--- src/rtl/alu_pkg.sv ---
// Shared types for the pipelined integer ALU: opcode enum, CR bit positions,
// E1 control payload and the CR-from-result helper.
package alu_pkg;

    typedef enum logic [3:0] {
        ALU_ADD  = 4'd0,
        ALU_SUBF = 4'd1,
        ALU_AND  = 4'd2,
        ALU_OR   = 4'd3,
        ALU_XOR  = 4'd4,
        ALU_NOR  = 4'd5,
        ALU_CMP  = 4'd6,
        ALU_CMPL = 4'd7,
        ALU_SLW  = 4'd8,
        ALU_SRW  = 4'd9,
        ALU_SRAW = 4'd10,
        ALU_ROTL = 4'd11
    } alu_op_e;

    localparam int CR_LT = 2;
    localparam int CR_GT = 1;
    localparam int CR_EQ = 0;

    typedef struct packed {
        alu_op_e op;
        logic    cin;
    } e1_ctrl_t;

    function automatic logic [2:0] cr_of(input logic neg, input logic zero);
        logic [2:0] r;
        r        = 3'b000;
        r[CR_LT] = neg;
        r[CR_GT] = ~neg & ~zero;
        r[CR_EQ] = zero;
        return r;
    endfunction

endpackage

--- src/rtl/alu_core.sv ---
// Combinational ALU datapath between the E1 and E2 registers.
// Shift/rotate opcodes exist only when ALU_SHIFT_EN is defined.
module alu_core
    import alu_pkg::*;
#(
    parameter int WIDTH = 32
) (
    input  alu_op_e          op,
    input  logic [WIDTH-1:0] src1,
    input  logic [WIDTH-1:0] src2,
    input  logic             cin,
    output logic [WIDTH-1:0] res,
    output logic [2:0]       cr,
    output logic             ca,
    output logic             ov
);

    localparam int MSB = WIDTH - 1;

    logic             sub_s;
    logic [WIDTH-1:0] a_eff_s;
    logic             c0_s;
    logic [WIDTH:0]   sum_s;
    logic             c_msb_s;
    logic             cr_from_res_s;
    logic [2:0]       cmp_cr_s;
    logic             lt_s;
    logic             eq_s;

`ifdef ALU_SHIFT_EN
    localparam int SH_W = $clog2(WIDTH) + 1;

    logic [SH_W-1:0]    amt_s;
    logic               big_s;
    logic [2*WIDTH-1:0] rot_s;
    logic [WIDTH-1:0]   slw_s;
    logic [WIDTH-1:0]   srw_s;
    logic [WIDTH-1:0]   sraw_s;
    logic [WIDTH-1:0]   rotl_s;
    logic [WIDTH-1:0]   lost_mask_s;
    logic               sraw_ca_s;

    // Shifter: amounts of WIDTH or more saturate; rotate uses amount mod WIDTH.
    always_comb begin
        amt_s  = src2[SH_W-1:0];
        big_s  = (amt_s >= SH_W'(WIDTH));
        rot_s  = {src1, src1} << amt_s[SH_W-2:0];
        rotl_s = rot_s[2*WIDTH-1:WIDTH];
        if (big_s) begin
            slw_s       = {WIDTH{1'b0}};
            srw_s       = {WIDTH{1'b0}};
            sraw_s      = {WIDTH{src1[MSB]}};
            lost_mask_s = {WIDTH{1'b1}};
        end else begin
            slw_s       = src1 << amt_s;
            srw_s       = src1 >> amt_s;
            sraw_s      = $signed(src1) >>> amt_s;
            lost_mask_s = ~({WIDTH{1'b1}} << amt_s);
        end
        sraw_ca_s = src1[MSB] & (|(src1 & lost_mask_s));
    end
`endif

    // Adder shared by ADD and SUBF, then per-opcode result/flag selection.
    always_comb begin
        sub_s   = (op == ALU_SUBF);
        a_eff_s = sub_s ? ~src1 : src1;
        c0_s    = sub_s ? 1'b1 : ((op == ALU_ADD) ? cin : 1'b0);
        sum_s   = {1'b0, a_eff_s} + {1'b0, src2} + {{WIDTH{1'b0}}, c0_s};
        c_msb_s = a_eff_s[MSB] ^ src2[MSB] ^ sum_s[MSB];
        eq_s    = (src1 == src2);
        lt_s    = 1'b0;

        res           = {WIDTH{1'b0}};
        ca            = 1'b0;
        ov            = 1'b0;
        cr_from_res_s = 1'b0;
        cmp_cr_s      = 3'b001;

        case (op)
            ALU_ADD, ALU_SUBF: begin
                res           = sum_s[MSB:0];
                ca            = sum_s[WIDTH];
                ov            = c_msb_s ^ sum_s[WIDTH];
                cr_from_res_s = 1'b1;
            end
            ALU_AND: begin
                res           = src1 & src2;
                cr_from_res_s = 1'b1;
            end
            ALU_OR: begin
                res           = src1 | src2;
                cr_from_res_s = 1'b1;
            end
            ALU_XOR: begin
                res           = src1 ^ src2;
                cr_from_res_s = 1'b1;
            end
            ALU_NOR: begin
                res           = ~(src1 | src2);
                cr_from_res_s = 1'b1;
            end
            ALU_CMP: begin
                lt_s     = ($signed(src1) < $signed(src2));
                cmp_cr_s = cr_of(lt_s, eq_s);
            end
            ALU_CMPL: begin
                lt_s     = (src1 < src2);
                cmp_cr_s = cr_of(lt_s, eq_s);
            end
`ifdef ALU_SHIFT_EN
            ALU_SLW: begin
                res           = slw_s;
                cr_from_res_s = 1'b1;
            end
            ALU_SRW: begin
                res           = srw_s;
                cr_from_res_s = 1'b1;
            end
            ALU_SRAW: begin
                res           = sraw_s;
                ca            = sraw_ca_s;
                cr_from_res_s = 1'b1;
            end
            ALU_ROTL: begin
                res           = rotl_s;
                cr_from_res_s = 1'b1;
            end
`else
            ALU_SLW, ALU_SRW, ALU_SRAW, ALU_ROTL: begin
                res      = {WIDTH{1'b0}};
                cmp_cr_s = 3'b001;
            end
`endif
            default: begin
                res      = {WIDTH{1'b0}};
                cmp_cr_s = 3'b001;
            end
        endcase

        if (cr_from_res_s) begin
            cr = cr_of(res[MSB], res == {WIDTH{1'b0}});
        end else begin
            cr = cmp_cr_s;
        end
    end

endmodule

--- src/rtl/alu_pipe.sv ---
// Two-stage pipelined ALU (E1 operand latch, E2 result latch) with valid/ready
// handshake and flush. Optional shift ops are enabled by defining ALU_SHIFT_EN.
module alu_pipe
    import alu_pkg::*;
#(
    parameter int WIDTH = 32,
    parameter int TAG_W = 5
) (
    input  logic             clk,
    input  logic             reset_n,
    input  logic             flush,
    input  logic             in_valid,
    output logic             in_ready,
    input  logic [3:0]       in_op,
    input  logic [WIDTH-1:0] in_src1,
    input  logic [WIDTH-1:0] in_src2,
    input  logic             in_cin,
    input  logic [TAG_W-1:0] in_tag,
    output logic             out_valid,
    input  logic             out_ready,
    output logic [WIDTH-1:0] out_result,
    output logic [2:0]       out_cr,
    output logic             out_ca,
    output logic             out_ov,
    output logic [TAG_W-1:0] out_tag
);

    logic             e1_valid_q, e1_valid_d;
    e1_ctrl_t         e1_ctrl_q,  e1_ctrl_d;
    logic [WIDTH-1:0] e1_src1_q,  e1_src1_d;
    logic [WIDTH-1:0] e1_src2_q,  e1_src2_d;
    logic [TAG_W-1:0] e1_tag_q,   e1_tag_d;

    logic             e2_valid_q, e2_valid_d;
    logic [WIDTH-1:0] res_q,      res_d;
    logic [2:0]       cr_q,       cr_d;
    logic             ca_q,       ca_d;
    logic             ov_q,       ov_d;
    logic [TAG_W-1:0] tag_q,      tag_d;

    logic             e2_adv_s;
    logic             e1_adv_s;
    logic             in_ready_s;
    logic [WIDTH-1:0] core_res_s;
    logic [2:0]       core_cr_s;
    logic             core_ca_s;
    logic             core_ov_s;

    alu_core #(.WIDTH(WIDTH)) u_core (
        .op   (e1_ctrl_q.op),
        .src1 (e1_src1_q),
        .src2 (e1_src2_q),
        .cin  (e1_ctrl_q.cin),
        .res  (core_res_s),
        .cr   (core_cr_s),
        .ca   (core_ca_s),
        .ov   (core_ov_s)
    );

    // Handshake and next-state; flush overrides every transfer this cycle.
    always_comb begin
        e2_adv_s   = ~e2_valid_q | out_ready;
        e1_adv_s   = e1_valid_q & e2_adv_s;
        in_ready_s = ~e1_valid_q | e2_adv_s;

        e1_valid_d = e1_valid_q;
        e1_ctrl_d  = e1_ctrl_q;
        e1_src1_d  = e1_src1_q;
        e1_src2_d  = e1_src2_q;
        e1_tag_d   = e1_tag_q;
        e2_valid_d = e2_valid_q;
        res_d      = res_q;
        cr_d       = cr_q;
        ca_d       = ca_q;
        ov_d       = ov_q;
        tag_d      = tag_q;

        if (flush) begin
            e1_valid_d = 1'b0;
            e2_valid_d = 1'b0;
        end else begin
            if (in_valid && in_ready_s) begin
                e1_valid_d = 1'b1;
                e1_ctrl_d  = '{op: alu_op_e'(in_op), cin: in_cin};
                e1_src1_d  = in_src1;
                e1_src2_d  = in_src2;
                e1_tag_d   = in_tag;
            end else if (e1_adv_s) begin
                e1_valid_d = 1'b0;
            end else begin
                e1_valid_d = e1_valid_q;
            end

            if (e2_adv_s) begin
                e2_valid_d = e1_valid_q;
                if (e1_valid_q) begin
                    res_d = core_res_s;
                    cr_d  = core_cr_s;
                    ca_d  = core_ca_s;
                    ov_d  = core_ov_s;
                    tag_d = e1_tag_q;
                end else begin
                    res_d = res_q;
                end
            end else begin
                e2_valid_d = e2_valid_q;
            end
        end
    end

    // Pipeline registers.
    always_ff @(posedge clk or negedge reset_n) begin
        if (!reset_n) begin
            e1_valid_q <= 1'b0;
            e1_ctrl_q  <= '{op: ALU_ADD, cin: 1'b0};
            e1_src1_q  <= {WIDTH{1'b0}};
            e1_src2_q  <= {WIDTH{1'b0}};
            e1_tag_q   <= {TAG_W{1'b0}};
            e2_valid_q <= 1'b0;
            res_q      <= {WIDTH{1'b0}};
            cr_q       <= 3'b000;
            ca_q       <= 1'b0;
            ov_q       <= 1'b0;
            tag_q      <= {TAG_W{1'b0}};
        end else begin
            e1_valid_q <= e1_valid_d;
            e1_ctrl_q  <= e1_ctrl_d;
            e1_src1_q  <= e1_src1_d;
            e1_src2_q  <= e1_src2_d;
            e1_tag_q   <= e1_tag_d;
            e2_valid_q <= e2_valid_d;
            res_q      <= res_d;
            cr_q       <= cr_d;
            ca_q       <= ca_d;
            ov_q       <= ov_d;
            tag_q      <= tag_d;
        end
    end

    assign in_ready   = in_ready_s;
    assign out_valid  = e2_valid_q;
    assign out_result = res_q;
    assign out_cr     = cr_q;
    assign out_ca     = ca_q;
    assign out_ov     = ov_q;
    assign out_tag    = tag_q;

endmodule

--- config.mk ---
export PLATFORM = asap7
export DESIGN_NAME = alu_pipe
export DESIGN_NICKNAME = d
export VERILOG_FILES = /design/src/rtl/alu_pkg.sv /design/src/rtl/alu_core.sv /design/src/rtl/alu_pipe.sv
export SDC_FILE = /design/constraint.sdc
export NUM_CORES = 1
export LEC_CHECK = 0
export ABC_AREA = 1
export BUFFER_PORTS_ARGS = -buffer_cell BUFx4_ASAP7_75t_R
export CORE_MARGIN = 1.5
export CORE_UTILIZATION = 38
export CORNER = TC
export CTS_BUF_LIST = BUFx8_ASAP7_75t_R
export DETAILED_ROUTE_END_ITERATION = 10
export SYNTH_ARGS = -nofsm -noshare
export SYNTH_HDL_FRONTEND = slang
export SYNTH_HIERARCHICAL = 1
export SYNTH_MINIMUM_KEEP_SIZE = 0
export SYNTH_SLANG_ARGS = --single-unit
--- constraint.sdc ---
# times in ps, capacitances in fF
create_clock -name clk -period 1940 [get_ports clk]
set_clock_uncertainty 10 [all_clocks]
set_input_delay 97 -clock clk [delete_from_list [all_inputs] [get_ports clk]]
set_output_delay 97 -clock clk [all_outputs]
set_load 2 [all_outputs]
==> flow_summary.ini, run 1 <==
[finish]
fin_nets = 1979
layout_common_cells = 293 x INVx1, 241 x NOR2x1, 198 x AOI21x1
stdcell_count = 2079
fin_util_pct = 42.3
antennaDiodeCount = 0
drive_above_1_share_pct = 18.1
final_area_sq_um = 221
layout_commonest_cell = INVx1
syn2layout_area_growth_pct = 9.40
n_fill_cell = 2755

[logic_synthesis]
synthCells = 1735
synthTopCellsByArea = DFFASRHQNx1 22%, AOI21x1 11%, NOR2x1 10%
syn_area_sq_um = 202
yosysWarningCount = 33
synth_top_area_share_pct = 22.2
syn_area_per_cell_sq_um = 0.116
yosysTopAreaCell = DFFASRHQNx1
ys_seq_area_share_pct = 22.2
ys_ff_latch = 118
ys_types = 39

[clock_network]
clk_pin_slew_ps = 15
cts-root-buf = BUFx8
cts_setup_buffers = 0
cts_made_buffers = 17
cts_max_level = 4
clk_path_buf_depth = 2
cts_tree = done
clock-sinks = 118
ctsHoldBuffers = 0
clkLatencyLatePin_ps = 68
cts_resized = 0

[pwr]
p_total_mw = 0.366
leakagePower_nw = 149
powerDensity_mw_per_mm2 = 1660
ir_worst_vdd_mv = 0.484

[worst_hold_path]
hp-class = in2async

[floorplan]
die-area_sq_um = 678
initial_core_util_pct = 38.7
core-area_sq_um = 522
die_y_um = 26.0
die_w_um = 26.0
rows = 84
ioPinCount = 123

[placed_design]
io_buffers = 122
dp_hpwl_um = 3930
routabilityCongestion = 0.628
dp_cells = 2047
place_area_sq_um = 216
place_worst_setup_slack_ps = 1121

[timing]
layout_setup_ws_ps = 1116
min_period_ps = 824
holdWs_ps = 36.0
grt_setup_unrepaired = false
fin_setup_tns_ps = 0
max_freq_ghz = 1.21
min_period_over_period_pct = 42.5
slew_headroom_pct = 15.4
setup_viol = 0
finalMaxSlewViolations = 0
tightestPinTransition_ps = 271
hold_viol_final = 0

[job]
cap_viol_max_count = 0

[setup_path]
worstSetupEndpointType = register
worst-path-max-fanout = 42
worstPathRequired_ps = 1975
start_kind = register
critPathLaunch = e1_ctrl_q[1]$_DFFE_PN0P_
timing.rr.start = e1_ctrl_q[1]$_DFFE_PN0P_
crit_type = reg2reg
rr_worst_depth = 24
cp_data_arrival_time_ps = 860

[drt]
totalWireLength_um = 4970
drt-wirelength-per-cell_um = 2.39
dr_wl_m3_um = 2260
dr.pass1.iters = 4
avgViaCountPerCell = 7.23
ant_nets = 0
drt-initial-drc-count = 291
wl_m4_um = 436
drc = 0
m2_length_um = 2160
via_count = 15035

[global_route]
grt_max_degree = 64
grt_pass1_vias = 13551
grt.total_usage_pct = 9.00
overflow = 0
grt_pass1_wl_um = 7620

[run_status]
status = completed
final timing paths:
kind	slack, ps	end
worst max register to register	1116	out_cr[1]$_DFFE_PN0P_
max in group asynchronous	1716	out_result[7]$_DFFE_PN0P_
worst min-delay path	36	e1_src1_q[21]$_DFFE_PN0P_
worst min register to register	57	out_result[26]$_DFFE_PN0P_
worst max-delay path	1116	out_cr[1]$_DFFE_PN0P_
min in group clk	47	e1_ctrl_q[4]$_DFFE_PN0P_
critical path: stages (launching register included):
cell         delay [ps]
DFFASRHQNx1          57
INVx1                67
INVx3                37
NOR2x2              110
NAND2x2              22
BUFx3                55
NOR2x1               31
OAI21x1              21
NAND2x1              39
NOR2x2               28
NAND2x1              34
NOR2x1               25
NAND2x1              16
NOR2x1               14
NOR2x1               17
OAI21x1              13
OAI21x1              25
NOR2x1               18
NAND2x1              15
NOR2x1               13
NAND2x1              20
OAI21x1              14
NAND2x1              15
NAND3x1              13
NAND2x1              21
kinds of logic (layout without fill, tap and decap cells):
group                    Yosys count  after routing  share of synthesized area, %
other                              1            118                        0.0217
AND/OR/NAND/NOR                  625            625                          30.8
flip-flops                       118            118                          22.2
XOR/XNOR                          18             18                          1.43
buffers and inverters            409            468                          11.2
AO/OA/AOI/OAI                    556            556                          33.7
adder cells (fa/ha/maj)            8              8                         0.593
per-layer routing:
| metal | part of all wire, % | global-route usage, % | up-vias |
|---|---|---|---|
| M1 | - | - | 5846 |
| M2 | 43 | 23.0 | 8358 |
| M3 | 45 | 16.4 | 750 |
| M4 | 8.8 | 2.53 | 81 |
| M5 | 2.4 | 2.16 | 0 |
| M6 | 0 | 0 | 0 |
| M7 | 0 | 0 | - |
power by group:
part	internal [mW]	total (mW)	switching (mW)
Clock	0.0396	0.0688	0.0293
Combinational	0.0761	0.215	0.139
Sequential	0.0761	0.0813	0.00522
sequential cells by signal, summed over array words and instances (netlist names):
| register | flops |
|---|---|
| out_ov | 1 |
| out_tag | 5 |
| out_ca | 1 |
| e1_ctrl_q | 5 |
| e1_valid_q | 1 |
| out_valid | 1 |
| out_cr | 3 |
| e1_src2_q | 32 |
| e1_tag_q | 5 |
| out_result | 32 |
| e1_src1_q | 32 |
cell type report:
class	count	area [sq um]	area share [%]
Clock buffer	22	3.85	1.74
Clock inverter	10	0.642	0.291
Inverter	297	13.2	5.96
Multi-Input combinational cell	1207	134	60.8
Sequential cell	118	44.7	20.3
Tap cell	168	4.90	2.22
Tie cell	118	5.16	2.34
Timing Repair Buffer	139	14.0	6.34
cell usage after synthesis:
| library cell | number |
|---|---|
| AND2x2 | 62 |
| AND3x1 | 17 |
| AO21x1 | 65 |
| AO221x1 | 10 |
| AO22x1 | 2 |
| AO31x2 | 1 |
| AO32x1 | 9 |
| AOI211x1 | 75 |
| AOI21x1 | 198 |
| AOI221x1 | 3 |
| AOI22x1 | 13 |
| BUFx12f | 1 |
| BUFx2 | 63 |
| BUFx3 | 34 |
| BUFx4f | 9 |
| BUFx6f | 5 |
| DFFASRHQNx1 | 118 |
| FAx1 | 2 |
| INVx1 | 292 |
| INVx2 | 4 |
| INVx3 | 1 |
| MAJx2 | 6 |
| NAND2x1 | 178 |
| NAND2x2 | 13 |
| NAND3x1 | 75 |
| NOR2x1 | 241 |
| NOR2x2 | 10 |
| NOR3x1 | 9 |
| OA211x2 | 17 |
| OA21x2 | 36 |
| OA22x2 | 2 |
| OAI21x1 | 123 |
| OAI22x1 | 2 |
| OR2x2 | 5 |
| OR3x1 | 14 |
| OR5x1 | 1 |
| TIEHIx1 | 1 |
| XNOR2x2 | 3 |
| XOR2x2 | 15 |
No activity file was read; power rests on OpenSTA's default activity.
==> run 2: changes to the inputs <==
ABC_AREA = 0   (was 1)
clock period = 860 ps   (was 1940 ps; I/O delays follow)
==> run 2 against run 1 <==
Against the previous run:
- cell count down 13%
- largest power group unchanged
- clock-buffer cell count shrank 4
- die area is 9.8% lower
- core utilization about the same
- sequential power is 120% higher
- critical endpoint unchanged
- hold slack worse by 29 ps
==> flow_summary.ini, run 2 <==
[finish]
drive_above_1_share_pct = 35.9
antennaDiodeCount = 0
stdcell_count = 1810
fin_nets = 1718
n_fill_cell = 2425
final_area_sq_um = 198
regArea_sq_um = 44.7
multiInputGateArea_sq_um = 116
syn2layout_area_growth_pct = 10.4
layout_common_cells = 181 x INVx1, 148 x AO21x1, 122 x BUFx4
fin_util_pct = 42.3
layout_commonest_cell = INVx1

[clock_network]
cts_max_level = 4
clock-sinks = 118
cts_made_buffers = 17
cts-root-buf = BUFx8
cts_tree = done
clkLatencyLatePin_ps = 67
clk_path_buf_depth = 2
clk_pin_slew_ps = 16

[floorplan]
die_w_um = 24.7
ioPinCount = 123
die_y_um = 24.7
rows = 80
initial_core_util_pct = 38.3
core-area_sq_um = 469
die-area_sq_um = 612

[setup_path]
worstSetupEndpointType = register
worstPathRequired_ps = 909
r2r-end = out_cr[1]$_DFFE_PN0P_
cp_data_arrival_time_ps = 815
start_kind = register
reg2reg_slack_ps = 94
rr_worst_depth = 20
timing.rr.start = e1_ctrl_q[3]$_DFFE_PN0P_
crit_type = reg2reg
worst-path-max-fanout = 7

[worst_hold_path]
hold_start = in_src1[21]
holdPathStages = 3
hp-class = in2reg
hold_end = e1_src1_q[21]$_DFFE_PN0P_

[global_route]
overflow = 0
grt.total_usage_pct = 8.86
grt_max_degree = 77
grt_pass1_vias = 12226
grt_pass1_wl_um = 6960

[run_status]
status = completed

[logic_synthesis]
yosysMostFrequentCell = INVx1
ys_ff_latch = 118
syn_area_sq_um = 179
ys_seq_area_share_pct = 24.9
yosysWarningCount = 33
synthCells = 1485
ys_types = 43
syn_area_per_cell_sq_um = 0.121
synthFlopType = DFFASRHQNx1
async_reset_ff_share_pct = 100
synthTopCellsByArea = DFFASRHQNx1 25%, XNOR2x2 7.7%, AO21x1 7.2%
yosysTopAreaCell = DFFASRHQNx1
synth_top_area_share_pct = 24.9
synth_common_cells = 186 x INVx1, 148 x AO21x1, 118 x DFFASRHQNx1

[timing]
tightestPinTransition_ps = 263
max_freq_ghz = 1.31
setup_viol = 0
slew_headroom_pct = 17.7
fin_setup_tns_ps = 0
min_period_over_period_pct = 89.1
hold_viol_final = 0
min_period_ps = 766
finalMaxSlewViolations = 0
grt_setup_unrepaired = false

[placed_design]
routabilityCongestion = 0.618
place_area_sq_um = 193
dp_cells = 1774
dp_hpwl_um = 3510
io_buffers = 122

[drt]
totalWireLength_um = 4610
ant_nets = 0
drt-initial-drc-count = 348
dr_wl_m3_um = 2000
avgViaCountPerCell = 8.01
drc = 0
drt-wirelength-per-cell_um = 2.55
via_count = 14502
wl_m4_um = 428
m2_length_um = 2080
dr.pass1.iters = 4

[pwr]
ir_worst_vdd_mv = 1.16
leakagePower_nw = 146
powerDensity_mw_per_mm2 = 4480
p_total_mw = 0.887

[job]
cap_viol_max_count = 0
==> run 2: timing repair <==
action,CTS,global route
setup buffers,0,0
gates resized for setup,0,0
hold buffers,3,1
endpoints found under the hold margin,41,1
==> run 2: layout make-up <==
class / count / share of cell area (%)
Tie cell: 118 / 2.61
Tap cell: 160 / 2.35
Timing Repair Buffer: 142 / 7.26
Clock inverter: 14 / 0.824
Sequential cell: 118 / 22.6
Inverter: 188 / 4.22
Multi-Input combinational cell: 1052 / 58.6
Clock buffer: 18 / 1.59
==> run 2: where the power goes <==
part | switching [mW] | internal, mW
clock | 0.0755 | 0.0783
combinational | 0.285 | 0.266
sequential | 0.00872 | 0.173
total | 0.370 | 0.517
==> run 2: worst max-delay path by stage <==
stage | cells after the start | slack (ps) | from | to
3_5_place_dp | 20 | 94 | e1_ctrl_q[3]$_DFFE_PN0P_ | out_cr[1]$_DFFE_PN0P_
6_report | 20 | 94 | e1_ctrl_q[3]$_DFFE_PN0P_ | out_cr[1]$_DFFE_PN0P_
2_1_floorplan | 26 | 2 | e1_ctrl_q[3]$_DFFE_PN0P_ | out_cr[1]$_DFFE_PN0P_
4_1_cts | 20 | 88 | e1_ctrl_q[3]$_DFFE_PN0P_ | out_cr[1]$_DFFE_PN0P_
5_1_grt | 20 | 67 | e1_ctrl_q[4]$_DFFE_PN0P_ | out_cr[1]$_DFFE_PN0P_
3_3_place_gp | 20 | 99 | e1_ctrl_q[3]$_DFFE_PN0P_ | out_cr[1]$_DFFE_PN0P_
==> run 2: metrics by stage <==
stage / hold WS (ps) / setup WS, ps
2_1_floorplan: 11.8 / 1.53
3_3_place_gp: 55.0 / 99.2
3_5_place_dp: 55.3 / 93.6
4_1_cts: 1.41 / 88.4
5_1_grt: 0.207 / 66.8
6_report: 6.73 / 93.7
==> run 2: routing by layer <==
metal | vias to the layer above | share of wire [%] | GRT usage [%]
M3 | 823 | 43 | 15.4
M7 | - | 0 | 0
M5 | 2 | 2.0 | 1.91
M6 | 0 | 0.065 | 0
M2 | 8147 | 45 | 24.1
M1 | 5455 | - | -
M4 | 75 | 9.3 | 2.21
==> run 2: worst max-delay path, cell delays in order (launching register included) <==
cell,delay (ps)
DFFASRHQNx1,60
INVx2,24
NOR3x2,24
AND2x2,28
XNOR2x2,31
FAx1,40
FAx1,53
INVx1,23
AO22x1,30
OR3x1,36
OA211x2,46
OA211x2,34
AO211x2,26
OR4x1,34
OR5x1,47
OR5x1,49
OR5x1,45
OR4x1,43
AO32x1,33
AND3x1,16
AO21x1,22
==> run 2: kinds of logic after synthesis <==
logic type / Yosys count / share of synthesized area [%]
XOR/XNOR: 114 / 10.2
AND/OR/NAND/NOR: 442 / 23.1
other: 1 / 0.0244
AO/OA/AOI/OAI: 463 / 28.8
flip-flops: 118 / 24.9
buffers and inverters: 314 / 10.5
adder cells (fa/ha/maj): 33 / 2.49
